`config.mk`:
```
export PLATFORM = asap7
export DESIGN_NAME = decode_stage_q
export DESIGN_NICKNAME = d
export VERILOG_FILES = /design/src/rtl/leg_dec_pkg.sv /design/src/rtl/dec_inst_fifo.sv /design/src/rtl/decode_stage_q.sv
export SDC_FILE = /design/constraint.sdc
export NUM_CORES = 1
export LEC_CHECK = 0
export BUFFER_PORTS_ARGS = -buffer_cell BUFx2_ASAP7_75t_R
export CAP_MARGIN = 20
export CORE_MARGIN = 1
export CORE_UTILIZATION = 54
export CORNER = WC
export CTS_CLUSTER_DIAMETER = 25
export DETAILED_ROUTE_END_ITERATION = 10
export PLACE_DENSITY = 0.78
export SYNTH_ARGS = -nofsm -noshare
export SYNTH_HDL_FRONTEND = slang
export SYNTH_SLANG_ARGS = --single-unit
export TNS_END_PERCENT = 1
```
`constraint.sdc`:
```
# times in ps, capacitances in fF
create_clock -name clk -period 580 [get_ports clk]
set_clock_uncertainty 10 [all_clocks]
set_input_delay 29 -clock clk [delete_from_list [all_inputs] [get_ports clk]]
set_output_delay 29 -clock clk [all_outputs]
set_load 10 [all_outputs]
```
`src/rtl/leg_dec_pkg.sv`:
```
// Shared LEGv8 decode definitions: opcode patterns, ALU op codes, control-bit
// positions and the combinational instruction decoder used by decode_stage_q.
package leg_dec_pkg;

    localparam int DEC_IMM_W = 64;

    localparam logic [5:0]  OP_B     = 6'b000101;
    localparam logic [5:0]  OP_BL    = 6'b100101;
    localparam logic [7:0]  OP_CBZ   = 8'b10110100;
    localparam logic [7:0]  OP_CBNZ  = 8'b10110101;
    localparam logic [10:0] OP_LDUR  = 11'b11111000010;
    localparam logic [10:0] OP_STUR  = 11'b11111000000;
    localparam logic [10:0] OP_ADD   = 11'b10001011000;
    localparam logic [10:0] OP_SUB   = 11'b11001011000;
    localparam logic [10:0] OP_AND   = 11'b10001010000;
    localparam logic [10:0] OP_ORR   = 11'b10101010000;
    localparam logic [9:0]  OP_ADDI  = 10'b1001000100;
    localparam logic [9:0]  OP_SUBI  = 10'b1101000100;
    localparam logic [8:0]  OP_MOVK  = 9'b111100101;

    localparam logic [1:0]  ALU_OP_MEM   = 2'b00;
    localparam logic [1:0]  ALU_OP_CB    = 2'b01;
    localparam logic [1:0]  ALU_OP_ARITH = 2'b10;

    localparam int CTRL_W        = 9;
    localparam int CTRL_REG2LOC  = 8;
    localparam int CTRL_UNCOND   = 7;
    localparam int CTRL_BRANCH   = 6;
    localparam int CTRL_MEMREAD  = 5;
    localparam int CTRL_MEMTOREG = 4;
    localparam int CTRL_MEMWRITE = 3;
    localparam int CTRL_ALUSRC   = 2;
    localparam int CTRL_REGWRITE = 1;
    localparam int CTRL_ILLEGAL  = 0;

    typedef struct packed {
        logic [4:0]           rs1;
        logic [4:0]           rs2;
        logic [4:0]           rd;
        logic [DEC_IMM_W-1:0] imm;
        logic [CTRL_W-1:0]    ctrl;
        logic [1:0]           alu_op;
    } dec_pkt_t;

    // imm is produced at 64 bits; callers with a narrower datapath truncate it.
    function automatic dec_pkt_t decode(input logic [31:0] inst);
        dec_pkt_t             p;
        logic [DEC_IMM_W-1:0] hw;
        // NOTE: every field gets a default first so no path leaves anything unassigned.
        p  = '0;
        hw = {48'b0, inst[20:5]};
        if (inst[31:26] == OP_B || inst[31:26] == OP_BL) begin
            p.ctrl[CTRL_UNCOND] = 1'b1;
            p.imm               = {{38{inst[25]}}, inst[25:0]};
        end else if (inst[31:24] == OP_CBZ || inst[31:24] == OP_CBNZ) begin
            p.ctrl[CTRL_REG2LOC] = 1'b1;
            p.ctrl[CTRL_BRANCH]  = 1'b1;
            p.alu_op             = ALU_OP_CB;
            p.rs2                = inst[4:0];
            p.imm                = {{45{inst[23]}}, inst[23:5]};
        end else if (inst[31:21] == OP_LDUR) begin
            p.ctrl[CTRL_MEMREAD]  = 1'b1;
            p.ctrl[CTRL_MEMTOREG] = 1'b1;
            p.ctrl[CTRL_ALUSRC]   = 1'b1;
            p.ctrl[CTRL_REGWRITE] = 1'b1;
            p.rs1                 = inst[9:5];
            p.rd                  = inst[4:0];
            p.imm                 = {{55{inst[20]}}, inst[20:12]};
        end else if (inst[31:21] == OP_STUR) begin
            p.ctrl[CTRL_REG2LOC]  = 1'b1;
            p.ctrl[CTRL_MEMWRITE] = 1'b1;
            p.ctrl[CTRL_ALUSRC]   = 1'b1;
            p.rs1                 = inst[9:5];
            p.rs2                 = inst[4:0];
            p.imm                 = {{55{inst[20]}}, inst[20:12]};
        end else if (inst[31:21] == OP_ADD || inst[31:21] == OP_SUB ||
                     inst[31:21] == OP_AND || inst[31:21] == OP_ORR) begin
            p.ctrl[CTRL_REGWRITE] = 1'b1;
            p.alu_op              = ALU_OP_ARITH;
            p.rs1                 = inst[9:5];
            p.rs2                 = inst[20:16];
            p.rd                  = inst[4:0];
        end else if (inst[31:22] == OP_ADDI || inst[31:22] == OP_SUBI) begin
            // Source and destination registers are carried so execute can use them.
            p.ctrl[CTRL_ALUSRC]   = 1'b1;
            p.ctrl[CTRL_REGWRITE] = 1'b1;
            p.alu_op              = ALU_OP_ARITH;
            p.rs1                 = inst[9:5];
            p.rd                  = inst[4:0];
            p.imm                 = {52'b0, inst[21:10]};
        end else if (inst[31:23] == OP_MOVK) begin
            p.ctrl[CTRL_MEMTOREG] = 1'b1;
            p.ctrl[CTRL_REGWRITE] = 1'b1;
            p.rs1                 = inst[4:0];
            p.rd                  = inst[4:0];
            p.imm                 = hw << {inst[22:21], 4'b0000};
        end else begin
            p.ctrl[CTRL_ILLEGAL] = 1'b1;
        end
        return p;
    endfunction

endpackage

```
`src/rtl/dec_inst_fifo.sv`:
```
// Instruction/PC queue for the decode stage: DEPTH entries, occupancy count,
// synchronous flush. Full/empty are derived from the count, pointers wrap naturally.
module dec_inst_fifo #(
    parameter int XLEN  = 64,
    parameter int DEPTH = 4,
    localparam int AW   = $clog2(DEPTH),
    localparam int LW   = AW + 1
) (
    input  logic            clk,
    input  logic            rst_n,
    input  logic            flush,
    input  logic            wr_en,
    input  logic [31:0]     wr_inst,
    input  logic [XLEN-1:0] wr_pc,
    input  logic            rd_en,
    output logic [31:0]     rd_inst,
    output logic [XLEN-1:0] rd_pc,
    output logic [LW-1:0]   level,
    output logic            full
);

    logic [31:0]     inst_mem [DEPTH];
    logic [XLEN-1:0] pc_mem   [DEPTH];
    logic [AW-1:0]   wptr;
    logic [AW-1:0]   rptr;
    logic            push;
    logic            pop;

    // A full queue refuses a push even when the head pops on the same edge.
    assign full    = (level == LW'(DEPTH));
    assign push    = wr_en && !full && !flush;
    assign pop     = rd_en && (level != '0) && !flush;
    assign rd_inst = inst_mem[rptr];
    assign rd_pc   = pc_mem[rptr];

    // NOTE: storage is deliberately not reset; only pointers and count carry meaning.
    always_ff @(posedge clk) begin
        if (push) begin
            inst_mem[wptr] <= wr_inst;
            pc_mem[wptr]   <= wr_pc;
        end
    end

    // NOTE: sequential state uses non-blocking assignments so all updates see pre-edge values.
    always_ff @(posedge clk or negedge rst_n) begin
        if (!rst_n) begin
            wptr  <= '0;
            rptr  <= '0;
            level <= '0;
        end else if (flush) begin
            wptr  <= '0;
            rptr  <= '0;
            level <= '0;
        end else begin
            if (push) wptr <= wptr + AW'(1);
            if (pop)  rptr <= rptr + AW'(1);
            case ({push, pop})
                2'b10:   level <= level + LW'(1);
                2'b01:   level <= level - LW'(1);
                default: level <= level;
            endcase
        end
    end

endmodule

```
`src/rtl/decode_stage_q.sv`:
```
// Queued LEGv8 decode stage: FIFO of fetched words, decode of the head, registered packet out.
// Optional: DEC_ILLEGAL_TRAP_EN stalls the stream after an illegal packet is accepted, until flush.
module decode_stage_q
    import leg_dec_pkg::*;
#(
    parameter int XLEN  = 64,
    parameter int DEPTH = 4,
    localparam int LW   = $clog2(DEPTH) + 1
) (
    input  logic            clk,
    input  logic            rst_n,
    input  logic            flush,
    input  logic            in_valid,
    output logic            in_ready,
    input  logic [31:0]     in_inst,
    input  logic [XLEN-1:0] in_pc,
    output logic            out_valid,
    input  logic            out_ready,
    output logic [XLEN-1:0] out_pc,
    output logic [4:0]      rs1,
    output logic [4:0]      rs2,
    output logic [4:0]      rd,
    output logic [XLEN-1:0] imm,
    output logic [8:0]      ctrl,
    output logic [1:0]      alu_op,
    output logic [LW-1:0]   level
);

    logic            full;
    logic [31:0]     head_inst;
    logic [XLEN-1:0] head_pc;
    dec_pkt_t        head_dec;
    logic            stall;
    logic            load;

    dec_inst_fifo #(
        .XLEN  (XLEN),
        .DEPTH (DEPTH)
    ) u_fifo (
        .clk     (clk),
        .rst_n   (rst_n),
        .flush   (flush),
        .wr_en   (in_valid),
        .wr_inst (in_inst),
        .wr_pc   (in_pc),
        .rd_en   (load),
        .rd_inst (head_inst),
        .rd_pc   (head_pc),
        .level   (level),
        .full    (full)
    );

    assign in_ready = !full;
    assign head_dec = decode(head_inst);

`ifdef DEC_ILLEGAL_TRAP_EN
    logic trapped;

    always_ff @(posedge clk or negedge rst_n) begin
        if (!rst_n) begin
            trapped <= 1'b0;
        end else if (flush) begin
            trapped <= 1'b0;
        end else if (out_valid && out_ready && ctrl[CTRL_ILLEGAL]) begin
            trapped <= 1'b1;
        end
    end

    // Also blocks the load on the very edge the illegal packet is taken.
    assign stall = trapped || (out_valid && ctrl[CTRL_ILLEGAL]);
`else
    assign stall = 1'b0;
`endif

    assign load = (level != '0) && (!out_valid || out_ready) && !stall && !flush;

    always_ff @(posedge clk or negedge rst_n) begin
        if (!rst_n) begin
            out_valid <= 1'b0;
            out_pc    <= '0;
            rs1       <= '0;
            rs2       <= '0;
            rd        <= '0;
            imm       <= '0;
            ctrl      <= '0;
            alu_op    <= '0;
        end else if (flush) begin
            out_valid <= 1'b0;
        end else if (load) begin
            out_valid <= 1'b1;
            out_pc    <= head_pc;
            rs1       <= head_dec.rs1;
            rs2       <= head_dec.rs2;
            rd        <= head_dec.rd;
            imm       <= head_dec.imm[XLEN-1:0];
            ctrl      <= head_dec.ctrl;
            alu_op    <= head_dec.alu_op;
        end else if (out_ready) begin
            out_valid <= 1'b0;
        end
    end

endmodule

```
`asap7_excerpts/config.mk`:
```
# Some lines of asap7/config.mk
# A value set with ?= is a default, which the design's own settings replace.
export DONT_USE_CELLS          = *x1p*_ASAP7* *xp*_ASAP7*
export DONT_USE_CELLS          += SDF* ICG*
export IO_PLACER_H             ?= M4
export IO_PLACER_V             ?= M5
export MIN_ROUTING_LAYER       ?= M2
export MIN_CLK_ROUTING_LAYER   ?= M4
export MAX_ROUTING_LAYER       ?= M7
```
`asap7_excerpts/tech.lef`:
```
# Some lines of asap7/lef/asap7_tech_1x_201209.lef
LAYER M2
  TYPE ROUTING ;
  DIRECTION HORIZONTAL ;
  WIDTH 0.018 ;
  PITCH 0.045 0.036 ;
END M2
LAYER M3
  TYPE ROUTING ;
  DIRECTION VERTICAL ;
  PITCH 0.036 ;
  WIDTH 0.018 ;
END M3
LAYER M4
  TYPE ROUTING ;
  DIRECTION HORIZONTAL ;
  PITCH 0.048 ;
  WIDTH 0.024 ;
END M4
LAYER M5
  TYPE ROUTING ;
  DIRECTION VERTICAL ;
  PITCH 0.048 ;
  WIDTH 0.024 ;
END M5
LAYER M6
  TYPE ROUTING ;
  DIRECTION HORIZONTAL ;
  PITCH 0.064 ;
  WIDTH 0.032 ;
END M6
LAYER M7
  TYPE ROUTING ;
  DIRECTION VERTICAL ;
  PITCH 0.064 ;
  WIDTH 0.032 ;
  TYPE ROUTING ;
  DIRECTION VERTICAL ;
END M7
# Some lines of asap7/lef/asap7sc7p5t_28_R_1x_220121a.lef
SITE asap7sc7p5t
  CLASS CORE ;
  SIZE 0.054 BY 0.270 ;
END asap7sc7p5t
```
`asap7_excerpts/setRC.tcl`:
```
# Some lines of asap7/setRC.tcl
# kohm/um and fF/um, for estimates until the routed wires are extracted.
set_layer_rc -layer M2 -resistance 4.62311E-02 -capacitance 1.84542E-01
set_layer_rc -layer M3 -resistance 3.63251E-02 -capacitance 1.53955E-01
set_layer_rc -layer M4 -resistance 2.03083E-02 -capacitance 1.89434E-01
set_layer_rc -layer M5 -resistance 1.93005E-02 -capacitance 1.71593E-01
set_layer_rc -layer M6 -resistance 1.18619E-02 -capacitance 1.76146E-01
set_layer_rc -layer M7 -resistance 1.25311E-02 -capacitance 1.47030E-01
set_wire_rc -signal -resistance 3.23151E-02 -capacitance 1.73323E-01
set_wire_rc -clock -resistance 5.13971E-02 -capacitance 1.44549E-01
```
`asap7_excerpts/cells.lib`:
```
/* An excerpt, not the whole library; the values are those that the flow read. Cells: for some kinds
   of gate, the type with the most total area after synthesis of the first run. It also covers part
   of the worst setup path after layout of the first run. Some of that path's arcs have their delay
   table, with only the index points near the path's slews and loads. Of an arc's conditions, only
   those that set its delay on the path are kept. The other tables are samples, cut to their first
   index points. All files have the units and conditions of the first. Everything else is left out.
   */
/* asap7/lib/NLDM/asap7sc7p5t_AO_RVT_SS_nldm_211120.lib.gz */
library (asap7sc7p5t_AO_RVT_SS_nldm_211120) {
  delay_model : table_lookup;
  capacitive_load_unit (1,ff);
  leakage_power_unit : "1pW";
  time_unit : "1ps";
  voltage_unit : "1V";
  input_threshold_pct_fall : 50;
  input_threshold_pct_rise : 50;
  nom_temperature : 100;
  nom_voltage : 0.63;
  output_threshold_pct_fall : 50;
  output_threshold_pct_rise : 50;
  slew_lower_threshold_pct_fall : 10;
  slew_lower_threshold_pct_rise : 10;
  slew_upper_threshold_pct_fall : 90;
  slew_upper_threshold_pct_rise : 90;
  operating_conditions (PVT_0P63V_100C) {
    process : 1;
    temperature : 100;
    voltage : 0.63;
  }
  lu_table_template (delay_template_7x7_x1) {
    variable_1 : input_net_transition;
    variable_2 : total_output_net_capacitance;
  }
  power_lut_template (power_template_7x7_x1) {
    variable_1 : input_transition_time;
    variable_2 : total_output_net_capacitance;
  }
  cell (AO21x1_ASAP7_75t_R) {
    area : 0.08748;
    leakage_power () {
      value : 1595.57;
    }
    pin (Y) {
      direction : output;
      function : "(A1 * A2) + (B)";
      internal_power () {
        related_pin : "B";
        when : "(!A1 * !A2)";
        rise_power (power_template_7x7_x1) {
          index_1 ("5, 10");
          index_2 ("0.72, 1.44, 2.88");
          values ( \
            "0.0825674, 0.085276, 0.087346", \
            "0.0801757, 0.0829891, 0.0852547" \
          );
        }
      }
    }
    pin (A1) {
      direction : input;
      capacitance : 0.514506;
    }
    pin (A2) {
      direction : input;
      capacitance : 0.528252;
    }
    pin (B) {
      direction : input;
      capacitance : 0.529141;
    }
  }
  cell (AOI221x1_ASAP7_75t_R) {
    area : 0.20412;
    pin (Y) {
      direction : output;
      function : "(!A1 * !B1 * !C) + (!A1 * !B2 * !C) + (!A2 * !B1 * !C) + (!A2 * !B2 * !C)";
      timing () {
        related_pin : "B2";
        timing_sense : negative_unate;
        timing_type : combinational;
        when : "(A1 * !A2 * B1 * !C)";
        cell_rise (delay_template_7x7_x1) {
          index_1 ("20, 40, 80");
          index_2 ("0.72, 1.44");
          values ( \
            "23.5953, 30.5028", \
            "27.7901, 35.1495", \
            "33.4045, 42.3284" \
          );
        }
      }
    }
    pin (A1) {
      direction : input;
      capacitance : 0.820883;
    }
    pin (A2) {
      direction : input;
      capacitance : 0.775728;
    }
    pin (B1) {
      direction : input;
      capacitance : 0.822134;
    }
    pin (B2) {
      direction : input;
      capacitance : 0.782233;
    }
    pin (C) {
      direction : input;
      capacitance : 0.816621;
    }
  }
}
/* asap7/lib/NLDM/asap7sc7p5t_SEQ_RVT_SS_nldm_220123.lib */
library (asap7sc7p5t_SEQ_RVT_SS_nldm_220123) {
  lu_table_template (delay_template_7x7) {
    variable_1 : input_net_transition;
    variable_2 : total_output_net_capacitance;
  }
  power_lut_template (passive_power_template_7x1) {
    variable_1 : input_transition_time;
  }
  cell (DFFASRHQNx1_ASAP7_75t_R) {
    area : 0.37908;
    pin (QN) {
      direction : output;
      function : "IQN";
      timing () {
        related_pin : "CLK";
        timing_sense : non_unate;
        timing_type : rising_edge;
        cell_fall (delay_template_7x7) {
          index_1 ("10, 20, 40");
          index_2 ("0.72, 1.44");
          values ( \
            "82.1774, 91.5516", \
            "85.879, 95.2297", \
            "92.7843, 102.134" \
          );
        }
      }
    }
    pin (CLK) {
      direction : input;
      capacitance : 0.433982;
    }
    pin (D) {
      direction : input;
      capacitance : 0.527811;
    }
    pin (RESETN) {
      direction : input;
      capacitance : 0.704025;
    }
    pin (SETN) {
      direction : input;
      capacitance : 1.02641;
    }
    ff (IQN,IQNN) {
      clear : "!SETN";
      clocked_on : "CLK";
      next_state : "!D";
      preset : "!RESETN";
    }
  }
  cell (DFFHQNx1_ASAP7_75t_R) {
    area : 0.2916;
    leakage_power () {
      value : 3148.24;
    }
    pin (QN) {
      direction : output;
      function : "IQN";
    }
    pin (CLK) {
      direction : input;
      capacitance : 0.446638;
      internal_power () {
        when : "(!D * !QN)";
        fall_power (passive_power_template_7x1) {
          index_1 ("5, 10, 20");
          values ( \
            "0.451302, 0.449199, 0.445102" \
          );
        }
      }
    }
    pin (D) {
      direction : input;
      capacitance : 0.524726;
    }
    ff (IQN,IQNN) {
      clocked_on : "CLK";
      next_state : "!D";
    }
  }
}
/* asap7/lib/NLDM/asap7sc7p5t_SIMPLE_RVT_SS_nldm_211120.lib.gz */
library (asap7sc7p5t_SIMPLE_RVT_SS_nldm_211120) {
  lu_table_template (delay_template_7x7_x1) {
    variable_1 : input_net_transition;
    variable_2 : total_output_net_capacitance;
  }
  cell (AND2x4_ASAP7_75t_R) {
    area : 0.1458;
    pin (Y) {
      direction : output;
      function : "(A * B)";
      timing () {
        related_pin : "B";
        timing_sense : positive_unate;
        timing_type : combinational;
        cell_fall (delay_template_7x7_x1) {
          index_1 ("10, 20");
          index_2 ("2.88, 5.76");
          values ( \
            "28.8199, 33.4569", \
            "32.4194, 37.0414" \
          );
        }
      }
    }
    pin (A) {
      direction : input;
      capacitance : 0.952813;
    }
    pin (B) {
      direction : input;
      capacitance : 0.914873;
    }
  }
  cell (NOR2x1_ASAP7_75t_R) {
    area : 0.08748;
    leakage_power () {
      value : 1352.53;
    }
    pin (Y) {
      direction : output;
      function : "(!A * !B)";
    }
    pin (A) {
      direction : input;
      capacitance : 0.940205;
    }
    pin (B) {
      direction : input;
      capacitance : 0.955654;
    }
  }
  cell (OR5x1_ASAP7_75t_R) {
    area : 0.11664;
    pin (Y) {
      direction : output;
      function : "(A) + (B) + (C) + (D) + (E)";
      timing () {
        related_pin : "A";
        timing_sense : positive_unate;
        timing_type : combinational;
        cell_fall (delay_template_7x7_x1) {
          index_1 ("5, 10, 20, 40");
          index_2 ("1.44, 2.88, 5.76");
          values ( \
            "65.8109, 76.9794, 95.0043", \
            "66.3251, 77.5242, 95.5516", \
            "67.8923, 79.1047, 97.1537", \
            "72.0665, 83.26, 101.309" \
          );
        }
      }
    }
    pin (A) {
      direction : input;
      capacitance : 0.483058;
    }
    pin (B) {
      direction : input;
      capacitance : 0.434739;
    }
    pin (C) {
      direction : input;
      capacitance : 0.433194;
    }
    pin (D) {
      direction : input;
      capacitance : 0.434474;
    }
    pin (E) {
      direction : input;
      capacitance : 0.47167;
    }
  }
}
```
### Use of the excerpt's cells after synthesis of the first run

Cells by type:

| library cell | count | total area (µm²) |
|---|---|---|
| DFFHQNx1 | 384 | 111.974 |
| DFFASRHQNx1 | 161 | 61.032 |
| AO21x1 | 434 | 37.966 |
| NOR2x1 | 396 | 34.642 |
| AOI221x1 | 39 | 7.961 |
| AND2x4 | 1 | 0.146 |
| OR5x1 | 1 | 0.117 |
| other types (35) | 1336 | 118.069 |
| total | 2752 | 371.907 |

### Cell delays on the worst setup path of the routed design of the first run

Extracted parasitics: loads include the wires, and delays are computed at the effective capacitance, not at the whole load.

| start of the path | value |
|---|---|
| path kind | flip-flop to flip-flop |
| clock arrival at the launching flip-flop | 147.6 ps |

Arc by arc:

| library cell | pins | edge in and out | input wire delay (ps) | input slew (ps) | fanout | load (fF) | arc delay (ps) |
|---|---|---|---|---|---|---|---|
| DFFASRHQNx1 | CLK -> QN | rise -> fall | 0.0 | 24.3 | 2 | 1.36 | 95.6 |
| BUFx3 | A -> Y | fall -> fall | 0.1 | 43.3 | 3 | 4.31 | 43.9 |
| BUFx6f | A -> Y | fall -> fall | 0.5 | 23.1 | 8 | 7.26 | 34.3 |
| BUFx6f | A -> Y | fall -> fall | 1.1 | 20.7 | 4 | 4.15 | 30.4 |
| AND2x4 | B -> Y | fall -> fall | 0.3 | 14.8 | 1 | 0.92 | 27.4 |
| AO211x2 | B -> Y | fall -> fall | 0.1 | 11.1 | 3 | 3.50 | 44.4 |
| BUFx3 | A -> Y | fall -> fall | 0.1 | 27.7 | 1 | 0.93 | 31.6 |
| AO211x2 | A1 -> Y | fall -> fall | 0.1 | 11.1 | 1 | 1.21 | 36.7 |
| OR5x1 | A -> Y | fall -> fall | 0.2 | 15.5 | 3 | 3.69 | 83.1 |
| OA21x2 | A2 -> Y | fall -> fall | 1.0 | 59.2 | 6 | 8.32 | 71.2 |
| BUFx6f | A -> Y | fall -> fall | 2.2 | 55.5 | 8 | 7.64 | 44.7 |
| AOI221x1 | B2 -> Y | fall -> rise | 1.0 | 22.2 | 1 | 0.73 | 24.1 |

| at the end point | value |
|---|---|
| arrival time | 721.8 ps |
| data required time | 679.0 ps |
| setup slack | -42.8 ps |

==> results_dict.tcl, run 1 <==
set metrics [dict create \
    status "finished, violations left" \
    violations "max-slew violations, negative setup slack" \
    cts_tree "built" \
    period_share_pct 107 \
    crit_fanout 8 \
    clkTransAtPathRegs_ps 26 \
    fillers 3181 \
    fp.dieH_um 28.2 \
    fin_nets 3794 \
    holdWs_ps 12.5 \
    core_area_um2 679 \
    holdPathEnd "u_fifo.inst_mem[3][8]" \
    die_w_um 28.2 \
    dp_hpwl_mm 5.70 \
    io-pin-count 260 \
    grt.total_usage_pct 12.8 \
    powerDensity_mw_per_mm2 10400 \
    synth_area_um2 372 \
    placed_area_um2 407 \
    post-route-cell-area_um2 460 \
    setup_ws_ps -42.8 \
    setup_viol 85 \
    end_kind "flop" \
    multi_input_area_um2 169 \
    peakVddDrop_mv 4.93 \
    layout-drive-gt1-share_pct 38.0 \
    cts_inserted_buffers 30 \
    cts_root_buffer "BUFx8" \
    synth_warnings 1 \
    drc 0 \
    worstSetupStartpointType "flop" \
    final_cell_mix "849 x BUFx2, 433 x AO21x1, 396 x NOR2x1" \
    grt_pass1_vias 26500 \
    maxCapViolations 0 \
    die_area_um2 798 \
    rr_endpoint "imm[28]" \
    cts-htree-levels 1 \
    yosysUniqueCellTypes 42 \
    regArea_um2 173 \
    leakage_nw 5180 \
    period_minus_slack_ps 623 \
    drt-total-wl_mm 8.69 \
    yosys_most_used_dff "DFFHQNx1" \
    placedCellCount 3395 \
    synthCells 2752 \
    clk_path_buf_depth 3 \
    rsz0062_at_grt "true" \
    yosysSeqAreaShare_pct 46.5 \
    grt.overflow.total 0 \
    start_util_pct 54.8 \
    avgViaCountPerCell 7.17 \
    grt_first_pass_wirelength_mm 13.5 \
    r2r-start "u_fifo.rptr[0]" \
    power.total_mw 4.76 \
    final_common_cell "BUFx2" \
    vias 28400 \
    finalWeightedCongestion 0.585 \
    clock_latency_ps 149 \
    hold_depth 6 \
    rows 96 \
    syn_to_final_growth_pct 23.7 \
    synthArstFlopShare_pct 29.5 \
    setup_tns_ps -2031 \
    antenna_left 0 \
    hold_start "in_inst[8]" \
    worst_slew_pin_slew_ps 336 \
    first_pass_iters 4 \
    port_buffers 259 \
    syn_avg_cell_area_um2 0.135 \
    fmax_mhz 1610 \
    cp_data_arrival_time_ps 722 \
    clock_sinks 545 \
    stdcell_count 3958 \
    first_iter_violations 743 \
    hp-class "input pin to flop" \
    hold_violations 0 \
    maxSlewHeadroom_pct -5.09 \
    antenna-diode-count 0 \
    post_drt_wl_per_cell_um 2.20 \
    ys_seq_elements 545 \
    grt_max_degree 86 \
    cp.required_ps 679 \
    r2r_slack_ps -43 \
    path_class "flop to flop" \
    finalMaxSlewViolations 30 \
    r2r_cells 11 \
]
==> synthesized netlist by cell type (24+ instances only) <==
| cell type | number | share of area [%] |
|---|---|---|
| OA21x2 | 84 | 2.3 |
| BUFx2 | 194 | 3.8 |
| AOI221x1 | 39 | 2.1 |
| NOR2x1 | 396 | 9.3 |
| OA211x2 | 159 | 5.0 |
| DFFASRHQNx1 | 161 | 16 |
| NAND2x1 | 207 | 4.9 |
| OR2x2 | 27 | 0.64 |
| AND2x2 | 55 | 1.3 |
| DFFHQNx1 | 384 | 30 |
| AO211x2 | 24 | 1.5 |
| OR3x1 | 70 | 1.6 |
| AO21x1 | 434 | 10 |
| INVx1 | 319 | 3.8 |
==> report_power, final <==
part / switching [mW] / internal, mW / total, mW
Sequential: 0.253 / 1.49 / 1.75
Combinational: 1.30 / 1.05 / 2.35
Clock: 0.303 / 0.363 / 0.666
==> metal layers <==
metal | GRT usage [%] | vias to the layer above | wire (um)
M2 | 29.8 | 15300 | 3000
M7 | 0 | - | 0
M3 | 28.0 | 2026 | 4450
M5 | 2.06 | 2 | 231
M6 | 0 | 0 | 2
M4 | 2.25 | 230 | 1010
M1 | - | 10900 | -
==> sequential cells by signal, summed over array words and instances, names as in the netlist <==
register	cells
alu_op	1
ctrl	9
imm	64
out_pc	64
out_valid	1
rd	5
rs1	5
rs2	5
u_fifo.inst_mem	128
u_fifo.level	3
u_fifo.pc_mem	256
u_fifo.rptr	2
u_fifo.wptr	2
==> stage by stage <==
step / utilization (%) / setup slack [ps]
3_3_place_gp: 59.9 / -35.5
3_5_place_dp: 59.9 / -51.9
2_1_floorplan: - / -13.4
6_report: 67.8 / -42.8
5_1_grt: 67.8 / -50.3
4_1_cts: 67.6 / -27.1
==> cell type report <==
type | count | share of cell area (%)
clock buffers | 45 | 2.70
clock inverters | 11 | 0.190
inverters | 321 | 3.07
multi-input cells | 1667 | 36.7
flip-flops and latches | 545 | 37.6
well taps | 241 | 1.53
tie cells | 161 | 1.53
repair buffers | 966 | 16.6
repair inverters | 1 | 0.0127
==> cell families after synthesis <==
kind of cell,Yosys count,share of synthesized area (%)
AO/OA/AOI/OAI,854,25.5
other,1,0.0118
XOR/XNOR,5,0.216
flip-flops,545,46.5
AND/OR/NAND/NOR,808,19.3
buffers and inverters,539,8.40
==> worst max path at each step <==
| stage | startpoint | to | slack [ps] | depth (start not counted) |
|---|---|---|---|---|
| global placement | u_fifo.rptr[0] | imm[36] | -36 | 9 |
| detailed placement | u_fifo.rptr[0] | imm[51] | -52 | 9 |
| CTS | u_fifo.rptr[0] | imm[28] | -27 | 11 |
| floorplan | u_fifo.rptr[0] | imm[30] | -13 | 10 |
| finish | u_fifo.rptr[0] | imm[28] | -43 | 11 |
| global route | u_fifo.rptr[0] | imm[28] | -50 | 11 |
==> what timing repair did <==
| item | 4_1_cts | 5_1_grt |
|---|---|---|
| setup buffers | 16 | 5 |
| setup endpoints to repair | 111 | 125 |
| cloned | 4 | 0 |
| pin swaps | 26 | 9 |
| hold endpoints to repair | 529 | 0 |
| hold buffers | 482 | 0 |
==> critical path, stage by stage (launching register included) <==
cell and delay, ps:
DFFASRHQNx1 96, BUFx3 44, BUFx6f 34, BUFx6f 30
AND2x4 27, AO211x2 44, BUFx3 32, AO211x2 37
OR5x1 83, OA21x2 71, BUFx6f 45, AOI221x1 24
(Power assumes the default switching activity.)
==> inputs of run 2 (changes only) <==
--- a/config.mk
+++ b/config.mk
@@ -5,12 +5,14 @@
 export SDC_FILE = /design/constraint.sdc
 export NUM_CORES = 1
 export LEC_CHECK = 0
+export ABC_AREA = 1
 export BUFFER_PORTS_ARGS = -buffer_cell BUFx2_ASAP7_75t_R
 export CAP_MARGIN = 20
 export CORE_MARGIN = 1
 export CORE_UTILIZATION = 54
 export CORNER = WC
 export CTS_CLUSTER_DIAMETER = 25
+export CTS_CLUSTER_SIZE = 25
 export DETAILED_ROUTE_END_ITERATION = 10
 export PLACE_DENSITY = 0.78
 export SYNTH_ARGS = -nofsm -noshare
==> run 2 against run 1 <==
The run ends with negative setup slack unresolved. Worst setup slack better by 41 ps. Die area is 1.1% higher. Critical path depth is 3 higher. Utilization is 1.3 points lower.
==> results_dict.tcl, run 2 <==
set metrics [dict create \
    leakage_nw 5160 \
    crit_family "buffers and inverters" \
    status "finished, violations left" \
    period_share_pct 100 \
    rows 97 \
    netlist.area_leader.share_pct 29.8 \
    crit_fanout 11 \
    antenna_left 0 \
    first_iter_violations 590 \
    cp_data_arrival_time_ps 681 \
    dp_hpwl_mm 5.78 \
    first_pass_iters 4 \
    final_common_cell "BUFx2" \
    startpoint "u_fifo.rptr[0]" \
    top_regs "u_fifo.pc_mem: 256 flops, u_fifo.inst_mem: 128 flops" \
    crit_chain "BUFx6f, BUFx2, OAI21x1, BUFx3, OAI22x1, NAND2x2, NOR2x2, NAND2x1, AOI21x1, AOI21x1, BUFx6f, BUFx10, NAND2x1, AOI21x1" \
    largest_register_ffs 256 \
    cp.required_ps 678 \
    start_util_pct 54.5 \
    cpMostUsedCell "AOI21x1" \
    drt-total-wl_mm 8.68 \
    yosysUniqueCellTypes 32 \
    die_area_um2 807 \
    endpoint "imm[51]" \
    violations "negative setup slack" \
    r2r_cells 14 \
    hp-class "input pin to flop" \
    fmax_mhz 1720 \
    placedCellCount 3423 \
    setup_viol 6 \
    grt_max_degree 91 \
    io-pin-count 260 \
    clk_path_buf_depth 3 \
    synth_common_cells "580 x AO21x1, 495 x NOR2x1, 384 x DFFHQNx1" \
    vias 28400 \
    r2r_slack_ps -2 \
    syn_to_final_growth_pct 22.0 \
    worst_path_max_delay_cell "DFFASRHQNx1" \
    grt.overflow.total 0 \
    die_w_um 28.4 \
    cts_inserted_buffers 25 \
    worstSetupStartpointType "flop" \
    end_kind "flop" \
    port_buffers 259 \
    core_area_um2 690 \
    cts-htree-levels 1 \
    cts_tree "built" \
    synth_warnings 1 \
    yosys.cell_count.top_type "AO21x1" \
    syn_avg_cell_area_um2 0.134 \
    powerDensity_mw_per_mm2 11300 \
    grt_first_pass_wirelength_mm 13.6 \
    final_cell_mix "845 x BUFx2, 579 x AO21x1, 485 x NOR2x1" \
    finalMaxSlewViolations 0 \
    yosysSeqAreaShare_pct 46.0 \
    setup_tns_ps -8.03 \
    clock_sinks 545 \
    ys_seq_elements 545 \
    synthArstFlopShare_pct 29.5 \
    grt_pass1_vias 26700 \
    rsz0062_at_grt "true" \
    yosys_most_used_dff "DFFHQNx1" \
    maxCapViolations 0 \
    power.total_mw 5.18 \
    cts_root_buffer "BUFx8" \
    grt.total_usage_pct 12.7 \
    fp.dieH_um 28.4 \
    maxSlewHeadroom_pct 23.2 \
    worst_slew_pin_slew_ps 246 \
    yosysTopAreaCell "DFFHQNx1" \
    multi_input_area_um2 179 \
    path_class "flop to flop" \
    cpPeakStageDelay_ps 110 \
    clkTransAtPathRegs_ps 33 \
    post_drt_wl_per_cell_um 2.18 \
    fin_nets 3817 \
    finalWeightedCongestion 0.598 \
    peakVddDrop_mv 6.47 \
    layout-drive-gt1-share_pct 31.8 \
    regArea_um2 173 \
    drc 0 \
    worst-path-stages 14 \
    rr_endpoint "imm[51]" \
    avgViaCountPerCell 7.14 \
    place_worst_setup_slack_ps -25.2 \
    hold_violations 0 \
    synth_area_leaders "DFFHQNx1 30%, DFFASRHQNx1 16%, AO21x1 13%" \
    period_minus_slack_ps 582 \
    synth_area_um2 376 \
    fillers 3269 \
    antenna-diode-count 0 \
    stdcell_count 3977 \
    setup_ws_ps -2.11 \
    largest-register "u_fifo.pc_mem" \
    hold_depth 6 \
    path_buf_inv 5 \
    synthCells 2810 \
    holdWs_ps 13.0 \
    r2r-start "u_fifo.rptr[0]" \
    clock_latency_ps 146 \
]
## run 2: logic make-up (layout without fill, tap and decap cells)
group                  count (synthesis)  after routing  share of synthesized area [%]
AND/OR/NAND/NOR                      825            825                           19.6
flip-flops                           545            545                           46.0
AO/OA/AOI/OAI                       1032           1032                           27.6
buffers and inverters                405           1169                           6.74
other                                  1            161                         0.0116
XOR/XNOR                               2              2                         0.0852
## run 2: repair_timing
item / CTS / global route
hold buffers: 491 / 0
hold endpoints to repair: 506 / 0
setup buffers: 11 / 2
cloned: 3 / 2
pin swaps: 2 / 5
setup endpoints to repair: 81 / 105
## run 2: cell type report
class	instances	area share [%]
flip-flops and latches	545	37.7
multi-input cells	1859	39.1
repair buffers	932	16.1
well taps	243	1.54
clock buffers	44	2.03
clock inverters	1	0.0953
inverters	191	1.90
repair inverters	1	0.0159
tie cells	161	1.53
## run 2: worst min path at each step
| stage | end | slack, ps | startpoint |
|---|---|---|---|
| 2_1_floorplan | alu_op[1] | -9 | rst_n |
| 3_3_place_gp | imm[37] | 42 | rst_n |
| 3_5_place_dp | imm[37] | 43 | rst_n |
| 4_1_cts | u_fifo.pc_mem[2][17] | 8 | in_pc[17] |
| 5_1_grt | u_fifo.pc_mem[2][17] | 7 | in_pc[17] |
| 6_report | u_fifo.pc_mem[2][44] | 13 | in_pc[44] |
## run 2: power by group
group | internal [mW] | switching [mW]
logic | 1.13 | 1.60
registers | 1.61 | 0.279
clock network | 0.259 | 0.281
total | 3.01 | 2.17
## run 2: metrics by stage
step                      util (%)  area, um2
after floorplan                  -        384
after global placement        59.3        410
after detailed placement      59.3        410
after CTS                     66.2        457
after global routing          66.5        459
final                         66.5        459
## run 2: metal layers
| metal | global-route usage (%) | part of all wire, % | up-vias | wire, um |
|---|---|---|---|---|
| M7 | 0 | 0 | - | 0 |
| M5 | 1.85 | 2.3 | 0 | 201 |
| M1 | - | - | 10900 | - |
| M2 | 31.2 | 36 | 15400 | 3160 |
| M3 | 26.7 | 50 | 1898 | 4320 |
| M6 | 0 | 0 | 0 | 0 |
| M4 | 2.13 | 12 | 209 | 1000 |
## run 2: tightest hold or removal path, stage by stage
cell and delay (ps):
BUFx2 23, BUFx2 26, BUFx2 26, BUFx2 27, BUFx2 32, AO21x1 33
==> inputs of run 3 (changes only) <==
--- a/config.mk
+++ b/config.mk
@@ -15,6 +15,7 @@
 export CTS_CLUSTER_SIZE = 25
 export DETAILED_ROUTE_END_ITERATION = 10
 export PLACE_DENSITY = 0.78
+export SKIP_LAST_GASP = 1
 export SYNTH_ARGS = -nofsm -noshare
 export SYNTH_HDL_FRONTEND = slang
 export SYNTH_SLANG_ARGS = --single-unit
==> run 3 against run 2 <==
The flow still finishes with violations (negative setup slack). Critical path depth did not move. Utilization decreased by 0.16 points. Via count increased by 0.30%. Sequential power about the same. Fmax decreased by 0.47%. Cell count about the same. Clock-buffer cell count unchanged. Power is 0.19% lower. Global-route usage about the same. Design area decreased by 0.24%. Register-to-register slack got worse by 3 ps. Critical endpoint is now imm[10]. Highest routed layer unchanged.
==> results_dict.tcl, run 3 (synthesized netlist as in run 2, its figures left out) <==
set metrics [dict create \
    status "finished, violations left" \
    violations "negative setup slack" \
    clkTransAtPathRegs_ps 32 \
    grt_pass1_vias 26700 \
    cp.required_ps 681 \
    io-pin-count 260 \
    clk_path_buf_depth 3 \
    top_regs "u_fifo.pc_mem: 256 flops, u_fifo.inst_mem: 128 flops" \
    fin_nets 3818 \
    cts_inserted_buffers 25 \
    r2r-start "u_fifo.rptr[0]" \
    setup_viol 19 \
    first_iter_violations 582 \
    holdWs_ps 14.6 \
    rows 97 \
    cts_tree "built" \
    vias 28500 \
    period_minus_slack_ps 585 \
    holdPathEnd "u_fifo.pc_mem[2][44]" \
    cp_data_arrival_time_ps 686 \
    cts_root_buffer "BUFx8" \
    fmax_mhz 1710 \
    drt-total-wl_mm 8.69 \
    clock_latency_ps 145 \
    period_share_pct 101 \
    regArea_um2 173 \
    largest_register_ffs 256 \
    post-route-cell-area_um2 458 \
    start_util_pct 54.5 \
    first_pass_iters 4 \
    maxCapViolations 0 \
    fp.dieH_um 28.4 \
    post_drt_wl_per_cell_um 2.18 \
    rsz0062_at_grt "true" \
    hold_violations 0 \
    grt.overflow.total 0 \
    powerDensity_mw_per_mm2 11300 \
    antenna-diode-count 0 \
    setup_ws_ps -4.88 \
    wl_m2_mm 3.18 \
    grt_max_degree 91 \
    hp-class "input pin to flop" \
    avgViaCountPerCell 7.15 \
    antenna_left 0 \
    die_area_um2 807 \
    end_kind "flop" \
    m3_length_mm 4.31 \
    hold_depth 6 \
    die_w_um 28.4 \
    core_area_um2 690 \
    largest-register "u_fifo.pc_mem" \
    drc 0 \
    worst_slew_pin_slew_ps 245 \
    r2r_cells 14 \
    fillers 3278 \
    rr_endpoint "imm[10]" \
    grt.total_usage_pct 12.7 \
    final_common_cell "BUFx2" \
    hold_start "in_pc[44]" \
    final_cell_mix "853 x BUFx2, 579 x AO21x1, 484 x NOR2x1" \
    layout-drive-gt1-share_pct 31.7 \
    worstSetupStartpointType "flop" \
    maxSlewHeadroom_pct 23.5 \
    finalMaxSlewViolations 0 \
    finalWeightedCongestion 0.598 \
    syn_to_final_growth_pct 21.7 \
    r2r_slack_ps -5 \
    peakVddDrop_mv 6.44 \
    placed_area_um2 410 \
    clock_sinks 545 \
    port_buffers 259 \
    dp_hpwl_mm 5.78 \
    grt_first_pass_wirelength_mm 13.6 \
    leakage_nw 5120 \
    cts-htree-levels 1 \
    crit_fanout 25 \
    route.m4.wl_um 995 \
    multi_input_area_um2 179 \
    path_class "flop to flop" \
]
-- run 3: layout make-up --
type,instances,share of cell area [%]
clock buffers,44,2.04
clock inverters,1,0.0955
inverters,191,1.90
multi-input cells,1859,39.1
flip-flops and latches,545,37.8
well taps,243,1.55
tie cells,161,1.54
repair buffers,933,16.0
repair inverters,1,0.0127
-- run 3: how the worst max path moves through the flow --
stage,from,end,cells past startpoint
3_5_place_dp,u_fifo.rptr[0],imm[63],13
3_3_place_gp,u_fifo.rptr[0],imm[58],13
6_report,u_fifo.rptr[0],imm[10],14
4_1_cts,u_fifo.rptr[0],imm[63],13
5_1_grt,u_fifo.rptr[0],imm[35],14
2_1_floorplan,u_fifo.rptr[0],imm[20],16
-- run 3: metal layers --
layer	vias up	track usage, %	share of wire (%)
M5	0	1.89	2.4
M4	219	2.13	11
M1	10900	-	-
M3	1888	26.7	50
M7	-	0	0
M2	15500	31.1	37
M6	0	0	0
-- run 3: where the power goes --
part	total [mW]	internal, mW	switching [mW]
Combinational	2.73	1.13	1.60
Clock	0.541	0.259	0.282
Sequential	1.90	1.61	0.280
Total	5.17	3.00	2.16
-- run 3: what timing repair did --
action,4_1_cts,5_1_grt
setup buffers,11,3
endpoints found under the setup margin,81,104
hold buffers,491,0
pin swaps,1,4
hold endpoints to repair,506,0
gates cloned,3,2
-- run 3: worst max-delay path, cell delays in order (launching register included) --
cell	delay, ps
DFFASRHQNx1	111
BUFx6f	48
INVx11	30
NOR2x2	25
NOR2x1	22
NOR2x1	28
NAND2x2	37
NOR2x1	32
NAND2x2	36
NAND2x2	21
AOI21x1	24
BUFx6f	34
BUFx2	40
OAI21x1	27
AOI21x1	21
-- run 3: through the flow --
step           util (%)  setup slack [ps]  power, mW  TNS (ps)  cells
5_1_grt            66.3             -22.5       5.32     -1484   3978
6_report           66.3             -4.88       5.17     -36.5   3978
2_1_floorplan         -             -2.24       4.05     -15.0   2970
3_3_place_gp       59.3             -13.7       4.45      -419   3423
3_5_place_dp       59.3             -25.2       4.49      -926   3423
4_1_cts            66.2             -6.90       5.14      -147   3973
